Note: the PDK is modified. The flow below ran on ASAP7 with modified .lib files, in which the cells' delays, pin capacitances and power were randomly rescaled. The results are therefore not those of the original ASAP7. The other PDK files (.lef, .gds, wire RC) are unchanged.

[src/rtl/sipo_pkg.sv]
// Shared types and frame constants for the serial byte receiver.
// Optional parity bit per frame is enabled by defining PARITY_EN.
package sipo_pkg;

   localparam int unsigned DATA_W = 8;

`ifdef PARITY_EN
   localparam int unsigned FRAME_LEN = DATA_W + 1;
`else
   localparam int unsigned FRAME_LEN = DATA_W;
`endif

   localparam int unsigned CNT_W = $clog2(FRAME_LEN);

   typedef enum logic [0:0] {
      IDLE  = 1'b0,
      SHIFT = 1'b1
   } state_t;

endpackage

[src/rtl/sipo_bit_counter.sv]
// Bit counter for one frame; last_c flags the final bit position of the frame.
module sipo_bit_counter
   import sipo_pkg::*;
(
   input  logic clk,
   input  logic rst,
   input  logic clear,
   input  logic enable,
   output logic last_c
);

   logic [CNT_W-1:0] count;

   always_ff @(posedge clk) begin
      if (rst || clear) begin
         count <= '0;
      end else if (enable) begin
         count <= count + CNT_W'(1);
      end
   end

   assign last_c = (count == CNT_W'(FRAME_LEN - 1));

endmodule

[src/rtl/sipo_byte_receiver.sv]
// Serial-in/parallel-out byte receiver with valid/ack handshake and sticky overrun.
// Define PARITY_EN for a ninth, even-parity bit per frame checked into ParityErr.
module sipo_byte_receiver
   import sipo_pkg::*;
(
   input  logic              Clock,
   input  logic              Reset,
   input  logic              SerialIn,
   input  logic              ShiftEn,
   input  logic              Start,
   input  logic              DirRight,
   input  logic              DataAck,
   output logic [DATA_W-1:0] DataOut,
   output logic              DataValid,
   output logic              Busy,
   output logic              Overrun,
   output logic              ParityErr
);

   state_t            state;
   logic [DATA_W-1:0] shreg;
   logic [DATA_W-1:0] shreg_nxt_c;
   logic [DATA_W-1:0] byte_c;
   logic              dir;
   logic              strobe_c;
   logic              last_c;
   logic              done_c;
   logic              shift_c;
   logic              parity_c;
   logic              start_c;

   assign start_c  = (state == IDLE) && Start;
   assign strobe_c = (state == SHIFT) && ShiftEn;
   assign done_c   = strobe_c && last_c;

   assign shreg_nxt_c = dir ? {SerialIn, shreg[DATA_W-1:1]}
                            : {shreg[DATA_W-2:0], SerialIn};

   // With parity the last bit of the frame is checked, not shifted in.
`ifdef PARITY_EN
   assign shift_c  = strobe_c && !last_c;
   assign byte_c   = shreg;
   assign parity_c = ^{shreg, SerialIn};
`else
   assign shift_c  = strobe_c;
   assign byte_c   = shreg_nxt_c;
   assign parity_c = 1'b0;
`endif

   sipo_bit_counter u_bit_counter (
      .clk    (Clock),
      .rst    (Reset),
      .clear  (start_c),
      .enable (strobe_c),
      .last_c (last_c)
   );

   always_ff @(posedge Clock) begin
      if (Reset) begin
         state     <= IDLE;
         shreg     <= '0;
         dir       <= 1'b0;
         DataOut   <= '0;
         DataValid <= 1'b0;
         Busy      <= 1'b0;
         Overrun   <= 1'b0;
         ParityErr <= 1'b0;
      end else begin
         case (state)
            IDLE: begin
               if (Start) begin
                  state <= SHIFT;
                  shreg <= '0;
                  dir   <= DirRight;
                  Busy  <= 1'b1;
               end
            end
            SHIFT: begin
               if (shift_c) begin
                  shreg <= shreg_nxt_c;
               end
               if (done_c) begin
                  state <= IDLE;
                  Busy  <= 1'b0;
               end
            end
            default: begin
               state <= IDLE;
               Busy  <= 1'b0;
            end
         endcase

         // A completion coinciding with an ack replaces the byte; otherwise it is dropped.
         if (done_c) begin
            if (!DataValid || DataAck) begin
               DataOut   <= byte_c;
               DataValid <= 1'b1;
               ParityErr <= parity_c;
            end else begin
               Overrun <= 1'b1;
            end
         end else if (DataAck) begin
            DataValid <= 1'b0;
         end
      end
   end

endmodule

[config.mk]
export PLATFORM = asap7
export DESIGN_NAME = sipo_byte_receiver
export DESIGN_NICKNAME = d
export VERILOG_FILES = /design/src/rtl/sipo_pkg.sv /design/src/rtl/sipo_bit_counter.sv /design/src/rtl/sipo_byte_receiver.sv
export SDC_FILE = /design/constraint.sdc
export NUM_CORES = 1
export LEC_CHECK = 0
export ABC_AREA = 0
export BC_NLDM_LIB_FILES = /design/modified/asap7sc7p5t_AO_RVT_FF_nldm_211120.lib /design/modified/asap7sc7p5t_INVBUF_RVT_FF_nldm_220122.lib /design/modified/asap7sc7p5t_OA_RVT_FF_nldm_211120.lib /design/modified/asap7sc7p5t_SIMPLE_RVT_FF_nldm_211120.lib /design/modified/asap7sc7p5t_SEQ_RVT_FF_nldm_220123.lib
export BUFFER_PORTS_ARGS = -buffer_cell BUFx4_ASAP7_75t_R
export CORE_MARGIN = 1
export CORE_UTILIZATION = 50
export CORNER = BC
export CTS_CLUSTER_DIAMETER = 30
export DETAILED_ROUTE_END_ITERATION = 10
export PLACE_DENSITY = 0.73
export SLEW_MARGIN = 20
export SYNTH_ARGS = -nofsm -noshare
export SYNTH_HDL_FRONTEND = slang
export SYNTH_SLANG_ARGS = --single-unit
[constraint.sdc]
# times in ps, capacitances in fF
create_clock -name Clock -period 350 [get_ports Clock]
set_input_delay 35 -clock Clock [delete_from_list [all_inputs] [get_ports Clock]]
set_output_delay 35 -clock Clock [all_outputs]
set_load 1 [all_outputs]
[asap7_excerpts/config.mk]
# Excerpt of asap7/config.mk
# The design's config.mk overrides what is set with ?=.
export DONT_USE_CELLS          = *x1p*_ASAP7* *xp*_ASAP7*
export DONT_USE_CELLS          += SDF* ICG*
export PLACE_DENSITY ?= 0.60
export MIN_ROUTING_LAYER       ?= M2
export MIN_CLK_ROUTING_LAYER   ?= M4
export MAX_ROUTING_LAYER       ?= M7
[asap7_excerpts/tech.lef]
# Excerpt of asap7/lef/asap7_tech_1x_201209.lef
LAYER M2
  TYPE ROUTING ;
  DIRECTION HORIZONTAL ;
  WIDTH 0.018 ;
  PITCH 0.045 0.036 ;
END M2
LAYER M3
  TYPE ROUTING ;
  DIRECTION VERTICAL ;
  PITCH 0.036 ;
  WIDTH 0.018 ;
END M3
LAYER M4
  TYPE ROUTING ;
  DIRECTION HORIZONTAL ;
  PITCH 0.048 ;
  WIDTH 0.024 ;
END M4
LAYER M5
  TYPE ROUTING ;
  DIRECTION VERTICAL ;
  PITCH 0.048 ;
  WIDTH 0.024 ;
END M5
LAYER M6
  TYPE ROUTING ;
  DIRECTION HORIZONTAL ;
  PITCH 0.064 ;
  WIDTH 0.032 ;
END M6
LAYER M7
  TYPE ROUTING ;
  DIRECTION VERTICAL ;
  PITCH 0.064 ;
  WIDTH 0.032 ;
  TYPE ROUTING ;
  DIRECTION VERTICAL ;
END M7
# Excerpt of asap7/lef/asap7sc7p5t_28_R_1x_220121a.lef
SITE asap7sc7p5t
  CLASS CORE ;
  SIZE 0.054 BY 0.270 ;
END asap7sc7p5t
[asap7_excerpts/setRC.tcl]
# Excerpt of asap7/setRC.tcl
# kohm/um and fF/um, for estimates until the routed wires are extracted.
set_layer_rc -layer M2 -resistance 4.62311E-02 -capacitance 1.84542E-01
set_layer_rc -layer M3 -resistance 3.63251E-02 -capacitance 1.53955E-01
set_layer_rc -layer M4 -resistance 2.03083E-02 -capacitance 1.89434E-01
set_layer_rc -layer M5 -resistance 1.93005E-02 -capacitance 1.71593E-01
set_layer_rc -layer M6 -resistance 1.18619E-02 -capacitance 1.76146E-01
set_layer_rc -layer M7 -resistance 1.25311E-02 -capacitance 1.47030E-01
set_wire_rc -signal -resistance 3.23151E-02 -capacitance 1.73323E-01
set_wire_rc -clock -resistance 5.13971E-02 -capacitance 1.44549E-01
[asap7_excerpts/modified/cells.lib]
/* modified .lib: these are not the original PDK's values */
/* Excerpt of the modified library that the flow read. Cells: for some kinds of gate, the type with
   the most total area after synthesis (run 1). It also covers part of the worst setup path after
   synthesis (run 1). Delay tables are given for some arcs of that path, cut to the rows and columns
   near its slews and loads. The other tables are samples, cut to their first index points. All
   files have the units and conditions of the first. Other cells, attributes and tables are omitted.
   */
/* /design/modified/asap7sc7p5t_AO_RVT_FF_nldm_211120.lib (modified) */
library (asap7sc7p5t_AO_RVT_FF_nldm_211120) {
  delay_model : table_lookup;
  capacitive_load_unit (1,ff);
  leakage_power_unit : "1pW";
  time_unit : "1ps";
  voltage_unit : "1V";
  input_threshold_pct_fall : 50;
  input_threshold_pct_rise : 50;
  nom_voltage : 0.77;
  output_threshold_pct_fall : 50;
  output_threshold_pct_rise : 50;
  slew_lower_threshold_pct_fall : 10;
  slew_lower_threshold_pct_rise : 10;
  slew_upper_threshold_pct_fall : 90;
  slew_upper_threshold_pct_rise : 90;
  lu_table_template (delay_template_7x7_x1) {
    variable_1 : input_net_transition;
    variable_2 : total_output_net_capacitance;
  }
  power_lut_template (power_template_7x7_x1) {
    variable_1 : input_transition_time;
    variable_2 : total_output_net_capacitance;
  }
  cell (AO21x1_ASAP7_75t_R) {
    area : 0.08748;
    leakage_power () {
      value : 86.1159;
    }
    pin (Y) {
      direction : output;
      function : "(A1 * A2) + (B)";
      max_capacitance : 46.08;
      internal_power () {
        related_pin : "B";
        when : "(!A1 * !A2)";
        rise_power (power_template_7x7_x1) {
          index_1 ("5, 10");
          index_2 ("0.72, 1.44");
          values ( \
            "0.0647728, 0.06782", \
            "0.0616626, 0.0641701" \
          );
        }
      }
    }
    pin (A1) {
      direction : input;
      capacitance : 0.651008;
    }
    pin (A2) {
      direction : input;
      capacitance : 0.665882;
    }
    pin (B) {
      direction : input;
      capacitance : 0.666186;
    }
  }
  cell (AOI21x1_ASAP7_75t_R) {
    area : 0.11664;
    pin (Y) {
      direction : output;
      function : "(!A1 * !B) + (!A2 * !B)";
      max_capacitance : 23.04;
      timing () {
        related_pin : "A1";
        timing_sense : negative_unate;
        timing_type : combinational;
        cell_rise (delay_template_7x7_x1) {
          index_1 ("5, 10");
          index_2 ("0.36, 0.72, 1.44");
          values ( \
            "4.29706, 5.04315, 6.4647", \
            "4.97401, 5.80343, 7.24961" \
          );
        }
      }
    }
    pin (A1) {
      direction : input;
      capacitance : 1.30178;
    }
    pin (A2) {
      direction : input;
      capacitance : 1.14426;
    }
    pin (B) {
      direction : input;
      capacitance : 1.3037;
    }
  }
}
/* /design/modified/asap7sc7p5t_INVBUF_RVT_FF_nldm_220122.lib (modified) */
library (asap7sc7p5t_INVBUF_RVT_FF_nldm_211120) {
  lu_table_template (delay_template_7x7_x1) {
    variable_1 : input_net_transition;
    variable_2 : total_output_net_capacitance;
  }
  cell (BUFx2_ASAP7_75t_R) {
    area : 0.0729;
    leakage_power () {
      value : 142.645;
    }
    pin (Y) {
      direction : output;
      function : "A";
      max_capacitance : 92.16;
    }
    pin (A) {
      direction : input;
      capacitance : 0.536649;
    }
  }
  cell (BUFx3_ASAP7_75t_R) {
    area : 0.08748;
    pin (Y) {
      direction : output;
      function : "A";
      max_capacitance : 92.16;
      timing () {
        related_pin : "A";
        timing_sense : positive_unate;
        timing_type : combinational;
        cell_fall (delay_template_7x7_x1) {
          index_1 ("10, 20");
          index_2 ("2.88, 5.76");
          values ( \
            "15.7088, 18.4726", \
            "18.8509, 21.6199" \
          );
        }
      }
    }
    pin (A) {
      direction : input;
      capacitance : 0.644967;
    }
  }
  cell (INVx1_ASAP7_75t_R) {
    area : 0.04374;
    leakage_power () {
      value : 27.7238;
    }
    pin (Y) {
      direction : output;
      function : "!A";
      max_capacitance : 46.08;
      timing () {
        related_pin : "A";
        timing_sense : negative_unate;
        timing_type : combinational;
        cell_rise (delay_template_7x7_x1) {
          index_1 ("5, 10, 20");
          index_2 ("0.72, 1.44, 2.88");
          values ( \
            "3.65512, 5.04493, 7.76641", \
            "4.69528, 6.22841, 8.93762", \
            "6.1673, 8.20377, 11.4128" \
          );
        }
      }
    }
    pin (A) {
      direction : input;
      capacitance : 0.690553;
    }
  }
}
/* /design/modified/asap7sc7p5t_OA_RVT_FF_nldm_211120.lib (modified) */
library (asap7sc7p5t_OA_RVT_FF_nldm_211120) {
  lu_table_template (delay_template_7x7_x1) {
    variable_1 : input_net_transition;
    variable_2 : total_output_net_capacitance;
  }
  cell (OAI22x1_ASAP7_75t_R) {
    area : 0.1458;
    leakage_power () {
      value : 135.688;
    }
    pin (Y) {
      direction : output;
      function : "(!A1 * !A2) + (!B1 * !B2)";
      max_capacitance : 46.08;
      timing () {
        related_pin : "A1";
        timing_sense : negative_unate;
        timing_type : combinational;
        cell_rise (delay_template_7x7_x1) {
          index_1 ("5, 10");
          index_2 ("0.72, 1.44");
          values ( \
            "5.70931, 7.23487", \
            "6.55245, 8.07353" \
          );
        }
      }
    }
    pin (A1) {
      direction : input;
      capacitance : 0.838348;
    }
    pin (A2) {
      direction : input;
      capacitance : 0.934633;
    }
    pin (B1) {
      direction : input;
      capacitance : 0.773073;
    }
    pin (B2) {
      direction : input;
      capacitance : 0.874482;
    }
  }
}
/* /design/modified/asap7sc7p5t_SIMPLE_RVT_FF_nldm_211120.lib (modified) */
library (asap7sc7p5t_SIMPLE_RVT_FF_nldm_250407) {
  lu_table_template (delay_template_7x7) {
    variable_1 : input_net_transition;
    variable_2 : total_output_net_capacitance;
  }
  power_lut_template (power_template_7x7) {
    variable_1 : input_transition_time;
    variable_2 : total_output_net_capacitance;
  }
  cell (AND2x2_ASAP7_75t_R) {
    area : 0.08748;
    cell_leakage_power : 120.634;
    leakage_power () {
      value : 120.634;
    }
    pin (Y) {
      direction : output;
      function : "(A * B)";
      max_capacitance : 92.16;
      timing () {
        related_pin : "A";
        timing_sense : positive_unate;
        timing_type : combinational;
        cell_rise (delay_template_7x7) {
          index_1 ("5, 10, 20");
          index_2 ("1.44, 2.88, 5.76");
          values ( \
            "8.50268, 9.9586, 12.4701", \
            "9.07021, 10.5247, 13.0329", \
            "10.0831, 11.5453, 14.0609" \
          );
        }
      }
      internal_power () {
        related_pin : "B";
        rise_power (power_template_7x7) {
          index_1 ("5, 10");
          index_2 ("1.44, 2.88, 5.76");
          values ( \
            "0.531276, 0.549017, 0.566093", \
            "0.523243, 0.53875, 0.557554" \
          );
        }
      }
    }
    pin (A) {
      direction : input;
      capacitance : 0.412835;
    }
    pin (B) {
      direction : input;
      capacitance : 0.421218;
    }
  }
  cell (NAND2x1_ASAP7_75t_R) {
    area : 0.08748;
    cell_leakage_power : 62.7996;
    leakage_power () {
      value : 62.7996;
    }
    pin (Y) {
      direction : output;
      function : "(!A) + (!B)";
      max_capacitance : 46.08;
      timing () {
        related_pin : "A";
        timing_sense : negative_unate;
        timing_type : combinational;
        cell_rise (delay_template_7x7) {
          index_1 ("5, 10");
          index_2 ("0.72, 1.44");
          values ( \
            "5.50601, 6.92761", \
            "6.66973, 8.09982" \
          );
        }
      }
    }
    pin (A) {
      direction : input;
      capacitance : 1.0574;
    }
    pin (B) {
      direction : input;
      capacitance : 1.05894;
    }
  }
  cell (NOR2x1_ASAP7_75t_R) {
    area : 0.08748;
    cell_leakage_power : 53.6713;
    leakage_power () {
      value : 53.6713;
    }
    pin (Y) {
      direction : output;
      function : "(!A * !B)";
      max_capacitance : 46.08;
      timing () {
        related_pin : "A";
        timing_sense : negative_unate;
        timing_type : combinational;
        cell_rise (delay_template_7x7) {
          index_1 ("5, 10, 20");
          index_2 ("0.72, 1.44");
          values ( \
            "4.32459, 5.52863", \
            "5.10138, 6.34385", \
            "6.10214, 7.5835" \
          );
        }
      }
    }
    pin (A) {
      direction : input;
      capacitance : 0.969602;
    }
    pin (B) {
      direction : input;
      capacitance : 0.982729;
    }
  }
  cell (OR2x2_ASAP7_75t_R) {
    area : 0.08748;
    cell_leakage_power : 173.014;
    leakage_power () {
      value : 173.014;
    }
    pin (Y) {
      direction : output;
      function : "(A) + (B)";
      max_capacitance : 92.16;
    }
    pin (A) {
      direction : input;
      capacitance : 0.533931;
    }
    pin (B) {
      direction : input;
      capacitance : 0.531999;
    }
  }
  cell (OR5x1_ASAP7_75t_R) {
    area : 0.11664;
    pin (Y) {
      direction : output;
      function : "(A) + (B) + (C) + (D) + (E)";
      max_capacitance : 46.08;
      timing () {
        related_pin : "D";
        timing_sense : positive_unate;
        timing_type : combinational;
        cell_fall (delay_template_7x7) {
          index_1 ("5, 10, 20");
          index_2 ("0.72, 1.44");
          values ( \
            "28.8443, 31.7969", \
            "29.7124, 32.6666", \
            "31.25, 34.2041" \
          );
        }
      }
    }
    pin (A) {
      direction : input;
      capacitance : 0.527626;
    }
    pin (B) {
      direction : input;
      capacitance : 0.485905;
    }
    pin (C) {
      direction : input;
      capacitance : 0.484041;
    }
    pin (D) {
      direction : input;
      capacitance : 0.484418;
    }
    pin (E) {
      direction : input;
      capacitance : 0.522334;
    }
  }
  cell (TIELOx1_ASAP7_75t_R) {
    area : 0.04374;
    cell_leakage_power : 2.13651;
    leakage_power () {
      value : 2.13651;
    }
    pin (L) {
      direction : output;
      function : "0";
    }
  }
}
/* /design/modified/asap7sc7p5t_SEQ_RVT_FF_nldm_220123.lib (modified) */
library (asap7sc7p5t_SEQ_RVT_FF_nldm_220123) {
  lu_table_template (delay_template_7x7) {
    variable_1 : input_net_transition;
    variable_2 : total_output_net_capacitance;
  }
  power_lut_template (passive_power_template_7x1) {
    variable_1 : input_transition_time;
  }
  cell (DFFHQNx1_ASAP7_75t_R) {
    area : 0.2916;
    leakage_power () {
      value : 182.345;
    }
    pin (QN) {
      direction : output;
      function : "IQN";
      max_capacitance : 46.08;
      timing () {
        related_pin : "CLK";
        timing_sense : non_unate;
        timing_type : rising_edge;
        cell_fall (delay_template_7x7) {
          index_1 ("5, 10");
          index_2 ("2.88, 5.76");
          values ( \
            "32.8367, 39.8361", \
            "34.0451, 41.0437" \
          );
        }
      }
    }
    pin (CLK) {
      direction : input;
      capacitance : 0.375847;
      internal_power () {
        when : "(!D * !QN)";
        fall_power (passive_power_template_7x1) {
          index_1 ("5, 10, 20");
          values ( \
            "0.510957, 0.506832, 0.503161" \
          );
        }
      }
    }
    pin (D) {
      direction : input;
      capacitance : 0.447372;
    }
    ff (IQN,IQNN) {
      clocked_on : "CLK";
      next_state : "!D";
    }
  }
}
Results with the modified .lib:
==> The excerpt's cells in the synthesized netlist (run 1) <==
{ "synth_cell_usage": {"columns": ["cell", "count", "total_area_um2"], "rows": [
  ["DFFHQNx1", 24, 6.998],
  ["AND2x2", 15, 1.312],
  ["AO21x1", 14, 1.225],
  ["OAI22x1", 7, 1.021],
  ["NOR2x1", 9, 0.787],
  ["NAND2x1", 8, 0.700],
  ["INVx1", 15, 0.656],
  ["AOI21x1", 4, 0.467],
  ["BUFx2", 6, 0.437],
  ["OR2x2", 4, 0.350],
  ["OR5x1", 1, 0.117],
  ["BUFx3", 1, 0.087],
  ["TIELOx1", 1, 0.044],
  ["other types (8)", 20, 2.143],
  ["total", 129, 16.344]
]} }

==> Worst setup path after synthesis (run 1), arc by arc <==
Ideal clock, no wire load.
{ "synth_launch": {"path_kind": "reg-to-reg", "launch_clock_arrival_ps": 0.0} }
{ "synth_arcs": {"columns": ["cell", "pins", "edges", "input_slew_ps", "load_fF", "cell_delay_ps"], "rows": [
  ["DFFHQNx1", "CLK -> QN", "rise -> fall", 0.0, 3.55, 33.3],
  ["OR2x2", "A -> Y", "fall -> fall", 22.0, 1.67, 19.3],
  ["OR5x1", "D -> Y", "fall -> fall", 8.2, 0.64, 29.1],
  ["BUFx3", "A -> Y", "fall -> fall", 10.2, 4.92, 17.7],
  ["AO21x1", "B -> Y", "fall -> fall", 11.7, 1.30, 13.1],
  ["AOI21x1", "A1 -> Y", "fall -> rise", 7.2, 0.45, 4.8]
]} }
{ "synth_path_end": {"arrival_ps": 117.3, "t_required_ps": 337.8, "path_slack_ps": 220.5} }

Results with the modified .lib:
==> flow_summary.json, run 1 <==
{
  "gp_congestion": 0.466,
  "hold_path.startpoint": "Reset",
  "clock_latency_ps": 35,
  "wl_um": 246,
  "p_leak_uw": 0.0148,
  "start_util_pct": 53.4,
  "r2r_cells": 4,
  "cts_tree": "built",
  "holdCritPathClass": "primary input to register",
  "max_slew_margin_pct": 83.2,
  "synth.ff_latch_count": 24,
  "grt_pass1_wl_um": 412,
  "cp.arrival_ps": 161,
  "timing.rr.end": "DataOut[7]$_SDFFE_PP0P_",
  "critPathRequiredTime_ps": 380,
  "clk_pin_slew_worst_paths_ps": 27,
  "wire_per_inst_um": 1.35,
  "period_minus_slack_ps": 131,
  "cts_sinks": 24,
  "p_per_area_nw_per_um2": 7050,
  "die_h_um": 7.72,
  "n_antenna_cell": 0,
  "cts_buffer_depth": 2,
  "tightest_slew_ps": 53.6,
  "cts_made_buffers": 3,
  "syn_inst": 129,
  "drc_errors": 0,
  "dr.pass1.iters": 2,
  "cts_resized": 0,
  "r2r_slack_ps": 219,
  "synth_flop_cell": "DFFHQNx1",
  "netlist_area_um2": 16.3,
  "tns_ps": 0,
  "yosysWarnings": 1,
  "cts.htree.levels": 1,
  "routed-wl-m4_um": 24,
  "path_class": "register to register",
  "setup.worst_path.start_class": "register",
  "maxSlewViolCount": 0,
  "ir_worst_vdd_mv": 3.66,
  "hold_ws_ps": 17.3,
  "ant_nets": 0,
  "wl_m2_um": 105,
  "vias_per_cell": 5.96,
  "drive_gt1_share_pct": 32.4,
  "setup_viol": 0,
  "hpwl_um": 185,
  "die_x_um": 7.72,
  "via_count": 1084,
  "path_max_fanout": 9,
  "ios": 19,
  "port_buffers": 17,
  "dieArea_um2": 59.6,
  "rsz0062_at_grt": "no",
  "cts_setup_buffers": 0,
  "status": "complete, no violations",
  "gr-usage-all-layers_pct": 5.28,
  "nets": 150,
  "clock_skew_ps": 3.42,
  "drv_cap": 0,
  "m3RoutedLength_um": 110,
  "drt_iter0_drc": 18,
  "yosys.area.top_type": "DFFHQNx1",
  "syn_to_final_growth_pct": 15.3,
  "async_reset_ff_share_pct": 0,
  "synth_top_cells_by_area": "DFFHQNx1 43%, AND2x2 8.0%, AO21x1 7.5%",
  "grt_max_degree": 18,
  "grt_pass1_vias": 989,
  "crit_path_end_kind": "register",
  "r2r_start": "u_bit_counter.count[0]$_SDFFE_PP0P_",
  "ys_seq_area_share_pct": 42.8,
  "core_area_um2": 30.6,
  "syn_area_per_cell_um2": 0.127,
  "row_count": 20,
  "cts-root-buf": "BUFx2",
  "synth_top_area_share_pct": 42.8,
  "worstHoldPathCells": 2,
  "holdPathEnd": "DataOut[0]$_SDFFE_PP0P_",
  "period_share_pct": 37.5,
  "finalHoldViolCount": 0,
  "ys_types": 21,
  "cts_hold_buffers": 0,
  "fmax_mhz": 7610,
  "syn_nets": 136,
  "grt-ovfl-total": 0
}
stage by stage:
step / instances / util (%) / cell area (µm²) / total power, µW / setup slack, ps
after floorplan: 129 / - / 16.3 / 96.3 / 221
after global placement: 178 / 60.7 / 18.6 / 98.9 / 214
after detailed placement: 178 / 60.7 / 18.6 / 99.2 / 213
after CTS: 182 / 61.6 / 18.9 / 134 / 219
after global routing: 182 / 61.6 / 18.9 / 137 / 215
final: 182 / 61.6 / 18.9 / 133 / 219
placed cells by master, fill, tap and decap left out, drive strengths merged:
master / instances
OR4: 1
NAND2: 8
AOI211: 1
OAI21: 3
AO21: 14
AND2: 15
AOI21: 4
AND3: 9
OA211: 2
BUF: 20
TIELO: 1
OR2: 4
OAI22: 7
DFFHQN: 24
NOR2: 9
INV: 16
OA21: 2
OR5: 1
OR3: 1
how the worst max path moves through the flow:
stage,startpoint,endpoint,slack [ps]
global route,u_bit_counter.count[0]$_SDFFE_PP0P_,DataOut[7]$_SDFFE_PP0P_,215
detailed placement,ShiftEn,DataOut[7]$_SDFFE_PP0P_,213
finish,u_bit_counter.count[0]$_SDFFE_PP0P_,DataOut[7]$_SDFFE_PP0P_,219
global placement,ShiftEn,DataOut[7]$_SDFFE_PP0P_,214
CTS,u_bit_counter.count[0]$_SDFFE_PP0P_,DataOut[7]$_SDFFE_PP0P_,219
floorplan,u_bit_counter.count[0]$_SDFFE_PP0P_,DataOut[7]$_SDFFE_PP0P_,221
metal layers:
metal / vias up / part of all wire (%) / track usage, %
M1: 445 / - / -
M2: 570 / 43 / 12.8
M3: 56 / 45 / 9.27
M4: 13 / 9.8 / 2.24
M5: 0 / 2.8 / 1.79
M6: 0 / 0 / 0
M7: - / 0 / 0
kinds of logic after synthesis:
| group | share of synthesized area, % |
|---|---|
| simple gates | 26.3 |
| compound gates | 22.5 |
| flops | 42.8 |
| buf+inv | 8.12 |
| other cells | 0.268 |
flip-flops by register name, summed over array words and instances, names as in the netlist:
register	count
DataOut	8
shreg	8
u_bit_counter.count	3
Busy	1
DataValid	1
Overrun	1
dir	1
state	1
cell usage after synthesis (2+ instances only):
library cell,n
AND3x1,9
OA21x2,2
NAND2x1,8
NOR2x1,9
DFFHQNx1,24
AO21x1,14
INVx1,15
OR2x2,4
AOI21x1,4
AND2x2,15
OAI21x1,3
OA211x2,2
BUFx2,6
OAI22x1,7
where the power goes:
| group | leakage (µW) | internal [µW] | switching (µW) |
|---|---|---|---|
| Clock | 0.000242 | 10.2 | 26.3 |
| Combinational | 0.00978 | 8.43 | 11.8 |
| Sequential | 0.00477 | 73.6 | 2.53 |
area by class of cell:
cell class	instances	area, µm²
fillers	166	11.8
repair buffers	17	1.74
clock inverters	1	0.0583
clock buffers	3	0.219
well taps	40	1.17
inverters	15	0.656
tie cells	1	0.0437
flip-flops and latches	24	7.00
multi-input cells	81	7.98
worst max-delay path, stage by stage, from the launching register on:
cell,delay [ps]
DFFHQNx1,40
OR2x2,20
OR5x1,45
AO21x1,16
AOI21x1,5
(Power assumes the default switching activity.)
==> run 2, diff against run 1 <==
Settings changed: ABC_AREA 0 to 1, PLACE_DENSITY 0.73 to 0.72.
Clock period 350 ps to 132 ps, I/O delays scaled along.
Results with the modified .lib:
==> run 2 against run 1 <==
- register-to-register slack lost 200 ps
- combinational power increased by 140%
- critical endpoint is now dir$_SDFFE_PP0P_
- first-iteration DRC count is 83% lower
- final cell count rose by 14%
- clock-buffer cell count unchanged
==> flow_summary.json, run 2 <==
{
  "status": "complete, no violations",
  "clock_latency_ps": 34,
  "ys_seq_area_share_pct": 37.6,
  "clk_pin_slew_worst_paths_ps": 24,
  "fin_util_pct": 59.2,
  "cp.arrival_ps": 141,
  "grt_max_degree": 18,
  "hpwl_um": 199,
  "layout_commonest_cell": "DFFHQNx1",
  "final_cell_mix": "24 x DFFHQNx1, 23 x INVx1, 18 x NAND2x1, 17 x BUFx4, 13 x NOR2x1",
  "drt_iter0_drc": 3,
  "synth.ff_latch_count": 24,
  "syn_to_final_growth_pct": 14.4,
  "use_m4_pct": 1.31,
  "period_share_pct": 84.0,
  "dieArea_um2": 65.6,
  "p_leak_uw": 0.0151,
  "drc_errors": 0,
  "switching_share_pct": 30.7,
  "cts_tree": "built",
  "fmax_mhz": 9020,
  "power_frac_clock_pct": 26.2,
  "path_class": "register to register",
  "p_per_area_nw_per_um2": 16000,
  "max_stage_delay_ps": 62,
  "synth_top_area_share_pct": 37.6,
  "nets": 173,
  "wire_per_inst_um": 1.22,
  "clock_skew_ps": 2.56,
  "period_minus_slack_ps": 111,
  "reg.largest.list": "DataOut x8, shreg x8, u_bit_counter.count x3",
  "cts_resized": 0,
  "vias_per_cell": 5.23,
  "cts_made_buffers": 3,
  "syn_area_per_cell_um2": 0.127,
  "port_buffers": 17,
  "n_antenna_cell": 0,
  "tightest_slew_ps": 80.1,
  "via_count": 1087,
  "synthTopCellsByCount": "24 x DFFHQNx1, 23 x INVx1, 18 x NAND2x1",
  "grt_use_m3_pct": 9.51,
  "cp_slowest_cell": "DFFHQNx1",
  "setup_viol": 0,
  "async_reset_ff_share_pct": 0,
  "dr.pass1.iters": 2,
  "drv_cap": 0,
  "max_slew_margin_pct": 75.0,
  "cts.htree.levels": 1,
  "setup.worst_path.start_class": "register",
  "rsz0062_at_grt": "no",
  "p_switching_uw": 104,
  "grt-ovfl-total": 0,
  "row_count": 22,
  "cts_hold_buffers": 3,
  "yosys.area.top_type": "DFFHQNx1",
  "synth_top_cells_by_area": "DFFHQNx1 38%, NAND2x1 8.5%, AOI21x1 7.5%",
  "pwr-share-comb_pct": 14.3,
  "cts-root-buf": "BUFx2",
  "critPathRequiredTime_ps": 162,
  "m2_usage_pct": 12.6,
  "drive_gt1_share_pct": 34.8,
  "wl_um": 253,
  "cellInternalPower_uw": 236,
  "yosysWarnings": 1,
  "maxSlewViolCount": 0,
  "seqPwrFrac_pct": 59.5,
  "yosysMostFrequentCell": "DFFHQNx1",
  "crit_path_end_kind": "register",
  "netlist_area_um2": 18.6,
  "core_area_um2": 35.9,
  "ir_worst_vdd_mv": 4.40,
  "gp_congestion": 0.473,
  "die_x_um": 8.10,
  "path_max_fanout": 17,
  "cts_setup_buffers": 0,
  "finalHoldViolCount": 0,
  "ant_nets": 0,
  "grt_pass1_wl_um": 456,
  "grt_pass1_vias": 1112,
  "holdCritPathClass": "primary input to register",
  "syn_inst": 146,
  "cts_sinks": 24,
  "syn_nets": 153,
  "die_h_um": 8.10,
  "cts_buffer_depth": 2,
  "worstPathCellList": "BUFx3 -> AOI21x1 -> OA21x2",
  "gr-usage-all-layers_pct": 5.26,
  "tns_ps": 0,
  "ios": 19,
  "start_util_pct": 51.7,
  "top_usage_layer": "M2",
  "synth_flop_cell": "DFFHQNx1",
  "ys_types": 22
}
run 2: kinds of logic (layout without fill, tap and decap cells):
group | after synthesis | count (layout) | share of synthesized area (%)
AO/OA/AOI/OAI | 34 | 34 | 20.1
buffers and inverters | 32 | 50 | 11.1
flip-flops | 24 | 24 | 37.6
other | 1 | 1 | 0.235
AND/OR/NAND/NOR | 55 | 55 | 30.9
run 2: critical path: cells and delay by family (launching register included):
| family | cells | cell delay (ps) |
|---|---|---|
| flip-flops | 1 | 62 |
| buffers and inverters | 1 | 27 |
| AO/OA/AOI/OAI | 2 | 17 |
run 2: cell type report:
| type | instances | area [µm²] |
|---|---|---|
| fillers | 210 | 14.7 |
| well taps | 44 | 1.28 |
| inverters | 25 | 1.12 |
| multi-input cells | 89 | 9.48 |
| tie cells | 1 | 0.0437 |
| repair buffers | 22 | 2.13 |
| clock buffers | 3 | 0.219 |
| flip-flops and latches | 24 | 7.00 |
run 2: metrics by stage:
step / instances / hold WS [ps] / power, µW / worst slack, ps / instance area, µm²
after floorplan: 146 / 17.0 / 254 / 33.7 / 18.6
after global placement: 202 / 27.2 / 257 / 19.8 / 20.8
after detailed placement: 202 / 27.5 / 258 / 18.6 / 20.8
after CTS: 208 / 0.187 / 342 / 21.7 / 21.3
after global routing: 208 / 0.0798 / 352 / 18.1 / 21.3
final: 208 / 0.439 / 340 / 21.1 / 21.3
run 2: routing by layer:
metal / wire length (µm) / up-vias
M7: 0 / -
M6: 0 / 0
M5: 10 / 0
M4: 10 / 12
M3: 116 / 35
M2: 116 / 563
M1: - / 477
run 2: power by group through the flow:
stage / combinational, µW / sequential (µW) / clock (µW)
6_report: 48.6 / 203 / 89.1
3_3_place_gp: 46.9 / 210 / 0
5_1_grt: 51.1 / 203 / 98.0
3_5_place_dp: 47.3 / 210 / 0
4_1_cts: 49.0 / 203 / 90.7
2_1_floorplan: 48.9 / 205 / 0
run 2: worst paths after layout:
check	from	end	slack, ps	cells after the start
setup reg to reg	dir$_SDFFE_PP0P_	dir$_SDFFE_PP0P_	21	3
setup / recovery	dir$_SDFFE_PP0P_	dir$_SDFFE_PP0P_	21	3
hold / removal	DataAck	Overrun$_SDFFE_PP0P_	0.4	4
hold reg to reg	Overrun$_SDFFE_PP0P_	Overrun$_SDFFE_PP0P_	28	1
==> run 3, diff against run 2 <==
Clock period 132 ps to 110 ps, I/O delays scaled along.
Results with the modified .lib:
==> run 3 against run 2 <==
- combinational power up 38%
- final area grew 1.9%
- routed wire length decreased by 5.9%
- clock power increased by 29%
- final cell count grew 2.4%
- non-clock buffer count increased by 4
- sequential power rose by 17%
- via count grew 2.3%
==> flow_summary.json, run 3 (synthesized netlist as in run 2, its figures left out) <==
{
  "n_antenna_cell": 0,
  "path_buf_inv": 2,
  "fin_util_pct": 60.3,
  "setup.worst_path.start_class": "register",
  "reg.largest.list": "DataOut x8, shreg x8, u_bit_counter.count x3",
  "path_class": "register to output pin",
  "via_count": 1112,
  "finalHoldViolCount": 0,
  "fin_cells": 213,
  "ir_worst_vdd_mv": 5.50,
  "dp.cells": 202,
  "hold_ws_ps": 5.45,
  "cts_buffer_depth": 2,
  "critPathTopFamily": "flip-flops",
  "status": "complete, no violations",
  "p_leak_uw": 0.0156,
  "maxSlewViolCount": 0,
  "vias_per_cell": 5.22,
  "drc_errors": 0,
  "tns_ps": 0,
  "nets": 177,
  "fmax_mhz": 9640,
  "grt_pass1_wl_um": 436,
  "hpwl_um": 189,
  "layout_commonest_cell": "DFFHQNx1",
  "routed-wl-m4_um": 15,
  "clock_skew_ps": 3.60,
  "holdCritPathClass": "primary input to register",
  "m3RoutedLength_um": 116,
  "port_buffers": 17,
  "dr.pass1.iters": 2,
  "die_h_um": 8.10,
  "start_util_pct": 51.7,
  "cts_setup_buffers": 0,
  "clock_latency_ps": 35,
  "wl_m2_um": 100,
  "grt-ovfl-total": 0,
  "ant_nets": 0,
  "drv_cap": 0,
  "clk_pin_slew_worst_paths_ps": 26,
  "cts_made_buffers": 3,
  "cellInternalPower_uw": 288,
  "cts-root-buf": "BUFx2",
  "cts_sinks": 24,
  "max_slew_margin_pct": 87.5,
  "pwr-share-comb_pct": 16.0,
  "power_frac_clock_pct": 27.4,
  "cp_slowest_cell": "DFFHQNx1",
  "rsz0062_at_grt": "no",
  "wl_um": 238,
  "period_minus_slack_ps": 104,
  "crit_path_end_kind": "output pin",
  "seqPwrFrac_pct": 56.6,
  "critPathRequiredTime_ps": 99,
  "drt_iter0_drc": 7,
  "top_layer": "M5",
  "final_cell_mix": "24 x DFFHQNx1, 23 x INVx1, 18 x NAND2x1, 17 x BUFx4, 13 x NOR2x1",
  "tightest_slew_ps": 40.1,
  "syn_to_final_growth_pct": 16.6,
  "gr-usage-all-layers_pct": 4.98,
  "path_max_fanout": 2,
  "cts.htree.levels": 1,
  "gp_congestion": 0.491,
  "drive_gt1_share_pct": 36.7,
  "grt_pass1_vias": 1120,
  "ios": 19,
  "core_area_um2": 35.9,
  "die_x_um": 8.10,
  "cts_hold_buffers": 6,
  "cp.arrival_ps": 93,
  "switching_share_pct": 31.4,
  "wire_per_inst_um": 1.12,
  "cts_resized": 0,
  "p_switching_uw": 132,
  "grt_max_degree": 17,
  "max_stage_delay_ps": 35,
  "p_per_area_nw_per_um2": 19400,
  "worstPathCellList": "INVx1 -> BUFx4",
  "setup_viol": 0,
  "row_count": 22,
  "dieArea_um2": 65.6,
  "n_fill_cell": 208,
  "cts_tree": "built",
  "period_share_pct": 94.3
}
==> run 3: layout make-up <==
class / count / area (µm²) / share of cell area (%)
tie cells: 1 / 0.0437 / 0.202
repair buffers: 26 / 2.48 / 11.4
flip-flops and latches: 24 / 7.00 / 32.3
multi-input cells: 89 / 9.48 / 43.7
inverters: 25 / 1.12 / 5.18
well taps: 44 / 1.28 / 5.92
clock buffers: 3 / 0.219 / 1.01
clock inverters: 1 / 0.0583 / 0.269
==> run 3: per-layer routing <==
metal,up-vias,track usage [%]
M7,-,0
M6,0,0
M5,0,1.64
M4,11,2.06
M3,34,9.27
M2,581,11.5
M1,486,-
==> run 3: worst paths after layout <==
path,startpoint,endpoint,slack (ps),cells after the start
min,DirRight,dir$_SDFFE_PP0P_,5,3
max reg2reg,state$_SDFF_PP0_,shreg[3]$_SDFFE_PP0P_,12,4
min reg2reg,Overrun$_SDFFE_PP0P_,Overrun$_SDFFE_PP0P_,28,1
max,Overrun$_SDFFE_PP0P_,Overrun,6,2
==> run 3: worst reg2reg max path, stage by stage, from the launching register on <==
cell and delay, ps:
DFFHQNx1 39, NOR2x2 13, BUFx3 25, NAND2x1 8, AOI21x1 6
==> run 3: per-stage QoR <==
stage	instance area (µm²)	power [µW]	setup WS, ps
after floorplan	18.6	305	11.7
after global placement	20.9	309	12.1
after detailed placement	20.9	310	10.4
after CTS	21.6	423	5.97
after global routing	21.7	436	2.02
final	21.7	420	6.23
==> run 3: power by group through the flow <==
stage	Sequential [µW]	Clock [µW]	Combinational (µW)
detailed placement	247	0	63.0
global route	238	127	70.9
finish	238	115	67.3
floorplan	246	0	58.7
CTS	238	118	67.4
global placement	247	0	62.4
